<file path="src/rtl/fifo_rr_wr_arbiter.sv">
// Round-robin write arbiter and pointer/occupancy controller for a shared
// 64x8 dual-port FIFO RAM with a 1-cycle registered read port.
module fifo_rr_wr_arbiter #(
    parameter int NREQ  = 4,
    parameter int DW    = 8,
    parameter int AW    = 6,
    parameter int DEPTH = 64
) (
    input  logic               clk,
    input  logic               rst,
    input  logic [NREQ-1:0]    req,
    input  logic [NREQ*DW-1:0] din,
    output logic [NREQ-1:0]    gnt,
    input  logic               rd_req,
    output logic               dout_valid,
    output logic [DW-1:0]      dout,
    output logic               ram_wr_en,
    output logic [AW-1:0]      ram_wr_addr,
    output logic [DW-1:0]      ram_wr_data,
    output logic               ram_rd_en,
    output logic [AW-1:0]      ram_rd_addr,
    input  logic [DW-1:0]      ram_rd_data,
    output logic               full,
    output logic               empty,
    output logic [AW:0]        count
);

    localparam int IW = (NREQ > 1) ? $clog2(NREQ) : 1;

    logic [AW-1:0] wr_ptr;
    logic [AW-1:0] rd_ptr;
    logic [IW-1:0] rr_ptr;
    logic [IW-1:0] gnt_idx;
    logic [IW-1:0] cand;
    logic          found;
    logic [AW:0]   count_next;
    logic [DW-1:0] din_arr [NREQ];

    for (genvar i = 0; i < NREQ; i++) begin : g_unpack
        assign din_arr[i] = din[i*DW +: DW];
    end

    // NOTE: every signal gets a default before any condition so no latch is inferred.
    always_comb begin
        gnt     = '0;
        gnt_idx = '0;
        cand    = '0;
        found   = 1'b0;
        if (rst && !full) begin
            for (int k = 0; k < NREQ; k++) begin
                cand = IW'((int'(rr_ptr) + k) % NREQ);
                if (!found && req[cand]) begin
                    found   = 1'b1;
                    gnt_idx = cand;
                end
            end
            if (found) gnt[gnt_idx] = 1'b1;
        end
    end

    assign ram_wr_en   = |gnt;
    assign ram_wr_addr = wr_ptr;
    assign ram_wr_data = din_arr[gnt_idx];

    assign ram_rd_en   = rd_req & !empty & rst;
    assign ram_rd_addr = rd_ptr;
    assign dout        = ram_rd_data;

    // A simultaneous write and read leaves occupancy unchanged.
    always_comb begin
        count_next = count;
        case ({ram_wr_en, ram_rd_en})
            2'b10:   count_next = count + 1'b1;
            2'b01:   count_next = count - 1'b1;
            default: count_next = count;
        endcase
    end

    // NOTE: all state uses non-blocking assignments; reset is sampled on the clock edge.
    always_ff @(posedge clk) begin
        if (!rst) begin
            wr_ptr     <= '0;
            rd_ptr     <= '0;
            rr_ptr     <= '0;
            count      <= '0;
            full       <= 1'b0;
            empty      <= 1'b1;
            dout_valid <= 1'b0;
        end else begin
            if (ram_wr_en) begin
                wr_ptr <= wr_ptr + 1'b1;
                rr_ptr <= (gnt_idx == IW'(NREQ - 1)) ? '0 : gnt_idx + 1'b1;
            end
            if (ram_rd_en) rd_ptr <= rd_ptr + 1'b1;
            count      <= count_next;
            full       <= (count_next == (AW+1)'(DEPTH));
            empty      <= (count_next == '0);
            dout_valid <= ram_rd_en;
        end
    end

endmodule

</file>
<file path="config.mk">
export PLATFORM = ihp-sg13g2
export DESIGN_NAME = fifo_rr_wr_arbiter
export DESIGN_NICKNAME = d
export VERILOG_FILES = /design/src/rtl/fifo_rr_wr_arbiter.sv
export SDC_FILE = /design/constraint.sdc
export NUM_CORES = 1
export LEC_CHECK = 0
export BUFFER_PORTS_ARGS = -buffer_cell sg13g2_buf_4
export CORE_MARGIN = 18
export CORE_UTILIZATION = 40
export DETAILED_ROUTE_END_ITERATION = 8
export PLACE_DENSITY = 0.69
export SYNTH_ARGS = -nofsm -noshare
export SYNTH_HDL_FRONTEND = slang
export SYNTH_SLANG_ARGS = --single-unit
</file>
<file path="constraint.sdc">
create_clock -name clk -period 1.3 [get_ports clk]
set_input_delay 0.13 -clock clk [delete_from_list [all_inputs] [get_ports clk]]
set_output_delay 0.13 -clock clk [all_outputs]
set_load 0.02 [all_outputs]
</file>
==> out/qor.yml, run 1 <==
skew_ns: 0.00521
clockRootBuffer: "buf_4"
cp-end-kind: "primary output"
antenna_found_initial: 0
dpl.hpwl_um: 5870
ios: 91
h-tree-depth: 2
grtUsageTotal: 0.0633
pre_cts_ws_ns: 0.00717
clk_pin_slew_ns: 0.05
drive_above_1_share: 0.431
wl_per_cell_um: 22.2
ys_ff_latch: 24
swShare: 0.249
clockBufferDepth: 2
coreArea_um2: 7260
final_cells: 332
fin_worst_hold_slack_ns: 0.224
drc: 0
wl_metal4_um: 102
first_iter_violations: 52
setup_viol: 9
critPathKind: "flip-flop to primary output"
seq_area_frac_synth: 0.383
fmax_ghz: 0.702
fin_nets: 381
dr.pass1.iters: 4
wl_metal2_um: 3790
fillers: 378
insertion_delay_ns: 0.19
start_util: 0.423
synth_area_per_cell_um2: 14.8
antenna_cells: 0
clkPwrFrac: 0.138
synth.distinct_cells: 37
grt_pass1_wl_um: 11100
layout-area-overhead-vs-synth_pct: 56.4
final_max_slew_viol_count: 0
synth_comb_area_leader: "simple AND/OR/NAND/NOR gates"
cts_tree: "built"
pwr-share-seq: 0.511
power.density_nw_per_um2: 448
p_leak_nw: 192
wl_metal3_um: 3470
yosys_warnings: 1
rsz0062_at_grt: "true"
grt_max_degree: 9
grt_pass1_vias: 1785
holdCritPathClass: "input port to flip-flop"
ant_nets: 0
cap_violations: 0
fin_util: 0.662
crit_fanout: 8
cp_data_arrival_time_ns: 1.29
critPathLaunchType: "flip-flop"
required_ns: 1.17
multi_input_area_um2: 1840
routed_via_density: 5.09
row_count: 22
seq_area_um2: 1180
synth-xor-area-share: 0.0945
muxShareOfSynthArea: 0.0596
hold_viol: 0
status: "complete, but fails checks"
gp_congestion: 0.580
tightest_slew_ns: 0.200
drt_wl_total_um: 7360
drv_fanout: 0
highest_layer: "Metal4"
grt-ovfl-total: 0
layout_min_cycle_time_ns: 1.42
synth_cells: 208
p_int_mw: 1.62
fp.dieArea_um2: 15300
violations: "negative setup slack"
synth_compound_area_frac: 0.0690
die_x_um: 124
fin_ws_ns: -0.124
synth_flop_cell: "dfrbpq_1"
io_buffer_count: 74
fin_crit_sh: 1.10
n_tap_cell: 0
numCtsBuffers: 5
synth_area_um2: 3070
die_y_um: 124
dp_cells: 312
p_sw_mw: 0.537
yosys.area_share.simple: 0.317
cts.sinks: 24
vias: 1690
pwr-share-comb: 0.351
peakVddDrop_mv: 3.72
slew_headroom: 0.920
## stage by stage
| stage | TNS [ns] | area (µm²) | power [mW] |
|---|---|---|---|
| 6_report | -0.997 | 4810 | 2.15 |
| 5_1_grt | -1.80 | 4810 | 2.26 |
| 4_1_cts | -0.684 | 4660 | 2.11 |
| 3_5_place_dp | 0 | 4330 | 1.72 |
| 3_3_place_gp | 0 | 4330 | 1.72 |
| 2_1_floorplan | 0 | 3240 | 1.47 |
## power groups by stage
stage | Sequential, mW | Clock [mW] | Combinational (mW)
finish | 1.10 | 0.297 | 0.756
global route | 1.11 | 0.341 | 0.808
global placement | 1.11 | 0 | 0.612
CTS | 1.10 | 0.307 | 0.707
floorplan | 1.12 | 0 | 0.354
detailed placement | 1.11 | 0 | 0.609
## routing by layer
| layer | vias to the layer above | track usage |
|---|---|---|
| Metal5 | - | 0 |
| Metal4 | 0 | 0 |
| Metal3 | 25 | 0.105 |
| Metal2 | 726 | 0.154 |
| Metal1 | 939 | - |
## sequential cells by signal (all words and copies together), names as in the netlist
name         flops
count            7
ram_rd_addr      6
ram_wr_addr      6
rr_ptr           2
dout_valid       1
empty            1
full             1
## worst max-delay path: stages, from the launching register on
cell and delay, ns:
dfrbpq_2 0.22, nand2_2 0.06, a221oi_1 0.19, nand2b_2 0.16, buf_2 0.10, a21oi_2 0.08
buf_8 0.10, nor2_2 0.06, nor3_2 0.04, buf_4 0.08
## cells by family after synthesis
family,Yosys count
other cells,1
simple gates,109
mux,10
compound gates,19
flops,24
xor+xnor,20
buf+inv,25
## cells in the mapped netlist (4+ instances only)
| master | instances | area [µm²] |
|---|---|---|
| nor2_1 | 46 | 334 |
| dfrbpq_1 | 24 | 1180 |
| nand2_1 | 12 | 87.1 |
| nor3_1 | 12 | 109 |
| xor2_1 | 12 | 174 |
| buf_1 | 11 | 79.8 |
| mux2_1 | 9 | 163 |
| inv_1 | 8 | 43.5 |
| xnor2_1 | 8 | 116 |
| a21oi_1 | 6 | 54.4 |
| nand3_1 | 6 | 54.4 |
| and2_1 | 5 | 45.4 |
| o21ai_1 | 4 | 36.3 |
## layout make-up
class,count,area share
clock buffer,5,0.0151
timing repair buffer,111,0.305
tie,24,0.0362
sequential,24,0.246
multi-input combinational,158,0.383
inverter,10,0.0151
## layout by cell type, fill, tap and decap left out, drive strengths merged
cell type / instances
buf: 116
nor2: 46
tiehi: 24
dfrbpq: 24
xor2: 12
nand2: 12
nor3: 12
mux2: 10
inv: 10
xnor2: 8
a21oi: 8
nand3: 6
and2: 5
nand2b: 5
nor4: 5
o21ai: 4
nor2b: 4
or4: 3
a221oi: 3
nand4: 3
and3: 3
or2: 2
a22oi: 2
a21o: 2
nand3b: 1
or3: 1
and4: 1
## worst paths after layout
| kind | from | slack (ns) | to | cells after the start |
|---|---|---|---|---|
| hold / removal | rst | 0.22 | rr_ptr[1] | 4 |
| hold reg to reg | ram_wr_addr[5] | 0.34 | ram_wr_addr[5] | 2 |
| setup / recovery | rr_ptr[1] | -0.12 | ram_wr_data[0] | 9 |
| setup reg to reg | full | 0.07 | count[5] | 7 |
## what timing repair did
| item | CTS | global route |
|---|---|---|
| pin swaps | 10 | 15 |
| endpoints found under the setup margin | 10 | 14 |
| hold endpoints to repair | 0 | 0 |
| gates resized for setup | 40 | 17 |
| setup buffers | 8 | 10 |
| hold buffers | 0 | 0 |
No activity file was read; power rests on OpenSTA's default activity.
==> run 2: changes to the inputs <==
PLACE_DENSITY = unset   (was 0.69)
PLACE_DENSITY_LB_ADDON = 0.15   (was unset)
clock period = 1.26 ns   (was 1.3 ns; I/O delays follow)
==> run 2 against run 1 <==
  * The run still ends with negative setup slack unresolved
  * Sequential cell count unchanged
  * Register-to-register slack about the same
  * Final area decreased by 1.4%
  * Final cell count decreased by 0.60%
  * Die area unchanged
  * Core utilization decreased by 0.95 points
  * Power increased by 1.6%
  * Clock skew decreased by 0.0010 ns
  * Clock power increased by 4%
  * Critical path type unchanged
  * Largest cell class unchanged
  * Largest power group unchanged
==> out/qor.yml, run 2 (synthesis gave the netlist of run 1 again) <==
tightest_slew_ns: 0.222
peakVddDrop_mv: 5.37
ios: 91
required_ns: 1.13
critPathKind: "flip-flop to primary output"
fin_util: 0.652
dr.pass1.iters: 4
p_leak_nw: 198
p_total_mw: 2.19
antenna_cells: 0
numCtsBuffers: 5
crit_family: "simple AND/OR/NAND/NOR gates"
fin_nets: 379
crit_fanout: 8
cp_data_arrival_time_ns: 1.25
cp-end-kind: "primary output"
cap_violations: 0
power.density_nw_per_um2: 462
cts.sinks: 24
first_iter_violations: 60
max_stage_delay_ns: 0.21
regMostFlops: "count"
grt_pass1_vias: 1734
clockBufferDepth: 2
fin_ws_ns: -0.113
cp_slowest_cell: "dfrbpq_2"
seq_area_um2: 1180
vias: 1687
gp_congestion: 0.572
critPathLaunchType: "flip-flop"
final_cell_mix: "77 x buf_4, 31 x nor2_1, 29 x buf_1"
start_util: 0.423
drive_above_1_share: 0.391
fmax_ghz: 0.729
path_common_cell: "buf_4"
violations: "negative setup slack"
setup_viol: 10
layout_min_cycle_time_ns: 1.37
h-tree-depth: 2
drc: 0
grt_max_degree: 9
fp.dieArea_um2: 15300
final_max_slew_viol_count: 0
cts_tree: "built"
fin_crit_sh: 1.09
grt_pass1_wl_um: 11500
drt_wl_total_um: 7440
n_tap_cell: 0
die_x_um: 124
routed_via_density: 5.11
slew_headroom: 0.911
die_y_um: 124
hold_viol: 0
grt-ovfl-total: 0
fillers: 365
clk_pin_slew_ns: 0.05
grtUsageTotal: 0.0664
crit_chain: "nand2_2 > buf_1 > a21oi_2 > or3_1 > nand4_1 > buf_4 > nor2_2 > nor3_2 > buf_4"
crit_buf_inv: 3
largest_reg_flops: 7
wl_per_cell_um: 22.5
pre_cts_ws_ns: -0.0287
insertion_delay_ns: 0.20
clockRootBuffer: "buf_4"
status: "complete, but fails checks"
dpl.hpwl_um: 6070
ctsHoldBuffers: 0
io_buffer_count: 74
rsz0062_at_grt: "true"
antenna_found_initial: 0
skew_ns: 0.00421
coreArea_um2: 7260
final_common_cell: "buf_4"
holdCritPathClass: "input port to flip-flop"
layout-area-overhead-vs-synth_pct: 54.1
multi_input_area_um2: 1800
row_count: 22
drv_fanout: 0
ant_nets: 0
## run 2: cell count changes in the layout (fill, tap and decap cells not counted), sizes merged
cell	delta
buf	-2
## run 2: worst reg2reg max path, delay by kind of cell (launching register included)
family | cells | stage delay, ns
AND/OR/NAND/NOR | 2 | 0.38
flip-flops | 1 | 0.26
AO/OA/AOI/OAI | 2 | 0.22
XOR/XNOR | 1 | 0.13
buffers and inverters | 1 | 0.08
## run 2: per-stage QoR
step	instances	hold slack, ns	setup TNS, ns	cell area (µm²)
2_1_floorplan	231	0.260	0	3240
3_3_place_gp	315	0.252	-0.00411	4360
3_5_place_dp	315	0.252	-0.113	4360
4_1_cts	329	0.108	-0.978	4670
5_1_grt	330	0.102	-2.27	4740
6_report	330	0.108	-0.948	4740
## run 2: layer usage
metal	track usage	wire (µm)	vias up
Metal5	0	16	-
Metal2	0.171	4030	736
Metal4	0	29	4
Metal1	-	-	935
Metal3	0.103	3360	12
## run 2: repair_timing
action,4_1_cts,5_1_grt
endpoints found under the hold margin,0,0
gates resized for setup,30,8
setup endpoints to repair,11,14
pin swaps,10,6
setup buffers,9,1
## run 2: final cells by class
| class | count | area share |
|---|---|---|
| clock buffers | 5 | 0.0153 |
| tie cells | 24 | 0.0368 |
| inverters | 10 | 0.0142 |
| flip-flops and latches | 24 | 0.249 |
| repair buffers | 109 | 0.305 |
| multi-input cells | 158 | 0.380 |
## run 2: worst paths after layout
kind         depth (start not counted)            from              to  slack, ns
min                                  2             rst        count[1]       0.11
min reg2reg                          2  ram_wr_addr[5]  ram_wr_addr[5]       0.34
max                                  9       rr_ptr[1]  ram_wr_data[0]      -0.11
max reg2reg                          6        count[0]           empty       0.06
## run 2: power by group
part | total, mW | switching [mW] | internal [mW]
registers | 1.13 | 0.0379 | 1.09
logic | 0.749 | 0.342 | 0.407
clock network | 0.308 | 0.162 | 0.146
==> run 3: changes to the inputs <==
ABC_AREA = 1   (was unset)
CTS_CLUSTER_DIAMETER = 80   (was unset)
==> run 3 against run 2 <==
  * The flow still finishes with violations (negative setup slack)
  * Non-clock buffer count increased by 56
  * Die area grew 3.1%
  * Sequential power up 5%
  * Final area rose by 14%
  * Clock power is 16% higher
  * Largest cell class unchanged
  * Worst hold slack better by 0.056 ns
  * Register-to-register slack got worse by 0.60 ns
  * Combinational power rose to 2.9 times the previous value
  * Synthesized cell count is 25% higher
==> out/qor.yml, run 3 <==
multi_input_area_um2: 1850
die_y_um: 126
final_common_cell: "buf_4"
ios: 91
synth_area_um2: 3210
n_tap_cell: 0
fmax_ghz: 0.556
final_cell_mix: "77 x buf_4, 76 x buf_1, 31 x nand2_2"
ys_top_cells_by_area: "dfrbpq_1 37%, nand2_1 9.3%, nand2_2 6.1%, nor2_1 5.9%, nand3_1 5.7%"
synth.distinct_cells: 27
layout-area-overhead-vs-synth_pct: 67.6
drc: 0
drt_wl_total_um: 8300
seq_area_frac_synth: 0.367
wl_per_cell_um: 18.6
fin_util: 0.693
fin_ws_ns: -0.539
final_cells: 445
start_util: 0.413
crit_chain: "inv_8 > nand2_2 > nand2_2 > buf_1 > nor2_2 > nand2_2 > nand2_2 > nand2_2 > nor2_2 > a21oi_2 > nand2_2 > nand3_1 > buf_2 > nand2_2 > nand2_2 > nand2_2 > nand3_1 > nand3_1 > nand3_1 > nor2b_2"
gp_congestion: 0.531
clockBufferDepth: 2
antenna_cells: 0
yosysTopAreaCellShare: 0.367
largest_reg_flops: 7
grtUsageTotal: 0.0719
yosys_warnings: 1
hold_viol: 0
row_count: 23
synth_area_per_cell_um2: 12.3
setup_viol: 26
crit_path_start: "rr_ptr[0]"
cts.sinks: 24
cp_slowest_cell: "dfrbpq_2"
grt_pass1_vias: 2173
dr.pass1.iters: 4
fp.dieArea_um2: 15800
crit_fanout: 7
rsz0062_at_grt: "true"
routed_via_density: 4.69
seq_area_um2: 1180
drv_fanout: 0
fillers: 429
endpoint: "full"
clockRootBuffer: "buf_4"
coreArea_um2: 7760
violations: "negative setup slack"
yosysMostFrequentCell: "nand2_1"
power.density_nw_per_um2: 694
placed_cell_area_um2: 4920
cts_tree: "built"
drive_above_1_share: 0.387
fin_worst_hold_slack_ns: 0.164
max_stage_delay_ns: 0.26
critPathLaunchType: "flip-flop"
path_common_cell: "nand2_2"
critPathKind: "flip-flop to flip-flop"
reg2regPathDepth: 20
setup_tns_ns: -9.53
fin_crit_sh: 1.43
regMostFlops: "count"
reg2reg_slack_ns: -0.54
yosysTopAreaCell: "dfrbpq_1"
final_max_slew_viol_count: 0
die_x_um: 126
r2r_end: "full"
numCtsBuffers: 5
cp-end-kind: "flip-flop"
grt_max_degree: 9
grt-ovfl-total: 0
insertion_delay_ns: 0.20
clk_pin_slew_ns: 0.05
p_leak_nw: 185
synth_cells: 261
ys_top_cells_by_count: "41 x nand2_1, 30 x inv_1, 26 x nor2_1"
slew_headroom: 0.933
final_cell_area_um2: 5380
dpl.hpwl_um: 6600
dp_cells: 417
p_total_mw: 3.73
skew_ns: 0.00268
cap_violations: 0
r2r-start: "rr_ptr[0]"
antenna_found_initial: 0
ant_nets: 0
grt_pass1_wl_um: 12700
fin_nets: 491
first_iter_violations: 93
peakVddDrop_mv: 7.80
status: "complete, but fails checks"
pre_cts_ws_ns: -0.415
holdCritPathClass: "input port to flip-flop"
synth_flop_cell: "dfrbpq_1"
layout_min_cycle_time_ns: 1.80
ys_ff_latch: 24
cp_data_arrival_time_ns: 1.88
io_buffer_count: 74
tightest_slew_ns: 0.168
required_ns: 1.34
h-tree-depth: 2
vias: 2089
## run 3: cell types whose count changed in the layout (fill, tap and decap cells not counted), moves of 14 or more
cell,delta
nand2_2,+30
nand2b_1,+17
nand2_1,+17
buf_1,+47
buf_2,+14
nand3_1,+14
## run 3: critical path, delay by kind of cell, from the launching register on
| family | cells | cell delay, ns |
|---|---|---|
| AO/OA/AOI/OAI | 1 | 0.05 |
| buffers and inverters | 3 | 0.23 |
| AND/OR/NAND/NOR | 16 | 1.13 |
| flip-flops | 1 | 0.26 |
## run 3: routing by layer
metal / global-route usage / wire length, µm / vias to the layer above
Metal5: 0 / 0 / -
Metal3: 0.115 / 3600 / 28
Metal1: - / - / 1188
Metal2: 0.181 / 4570 / 873
Metal4: 0 / 128 / 0
## run 3: final cells by class
cell class / count / area share
clock buffers: 8 / 0.0175
inverters: 35 / 0.0445
multi-input cells: 189 / 0.343
flip-flops and latches: 24 / 0.219
tie cells: 24 / 0.0324
repair buffers: 165 / 0.343
## run 3: logic make-up after synthesis
logic type | after synthesis | synth area share
and+or+nand+nor | 151 | 0.411
other | 1 | 0.00226
DFF | 24 | 0.367
xor gates and xnor gates | 5 | 0.0226
AOI/OAI and AO/OA | 33 | 0.101
buffers and inverters | 47 | 0.0962
## run 3: worst min path at each step
stage / slack [ns] / depth (start not counted) / from / endpoint
global route: 0.18 / 3 / rst / empty
finish: 0.16 / 4 / rd_req / dout_valid
global placement: 0.25 / 0 / ram_rd_data[0] / dout[0]
floorplan: 0.19 / 1 / rst / empty
CTS: 0.16 / 4 / rd_req / dout_valid
detailed placement: 0.25 / 0 / ram_rd_data[0] / dout[0]
## run 3: report_power, final
group | switching [mW] | internal (mW) | total (mW)
clock network | 0.182 | 0.173 | 0.356
logic | 1.11 | 1.08 | 2.19
registers | 0.0526 | 1.13 | 1.19
total | 1.35 | 2.39 | 3.73
## run 3: repair_timing
item | CTS | global route
setup buffers | 13 | 8
gates resized for setup | 37 | 21
setup endpoints to repair | 26 | 31
hold buffers | 0 | 0
pin swaps | 20 | 7
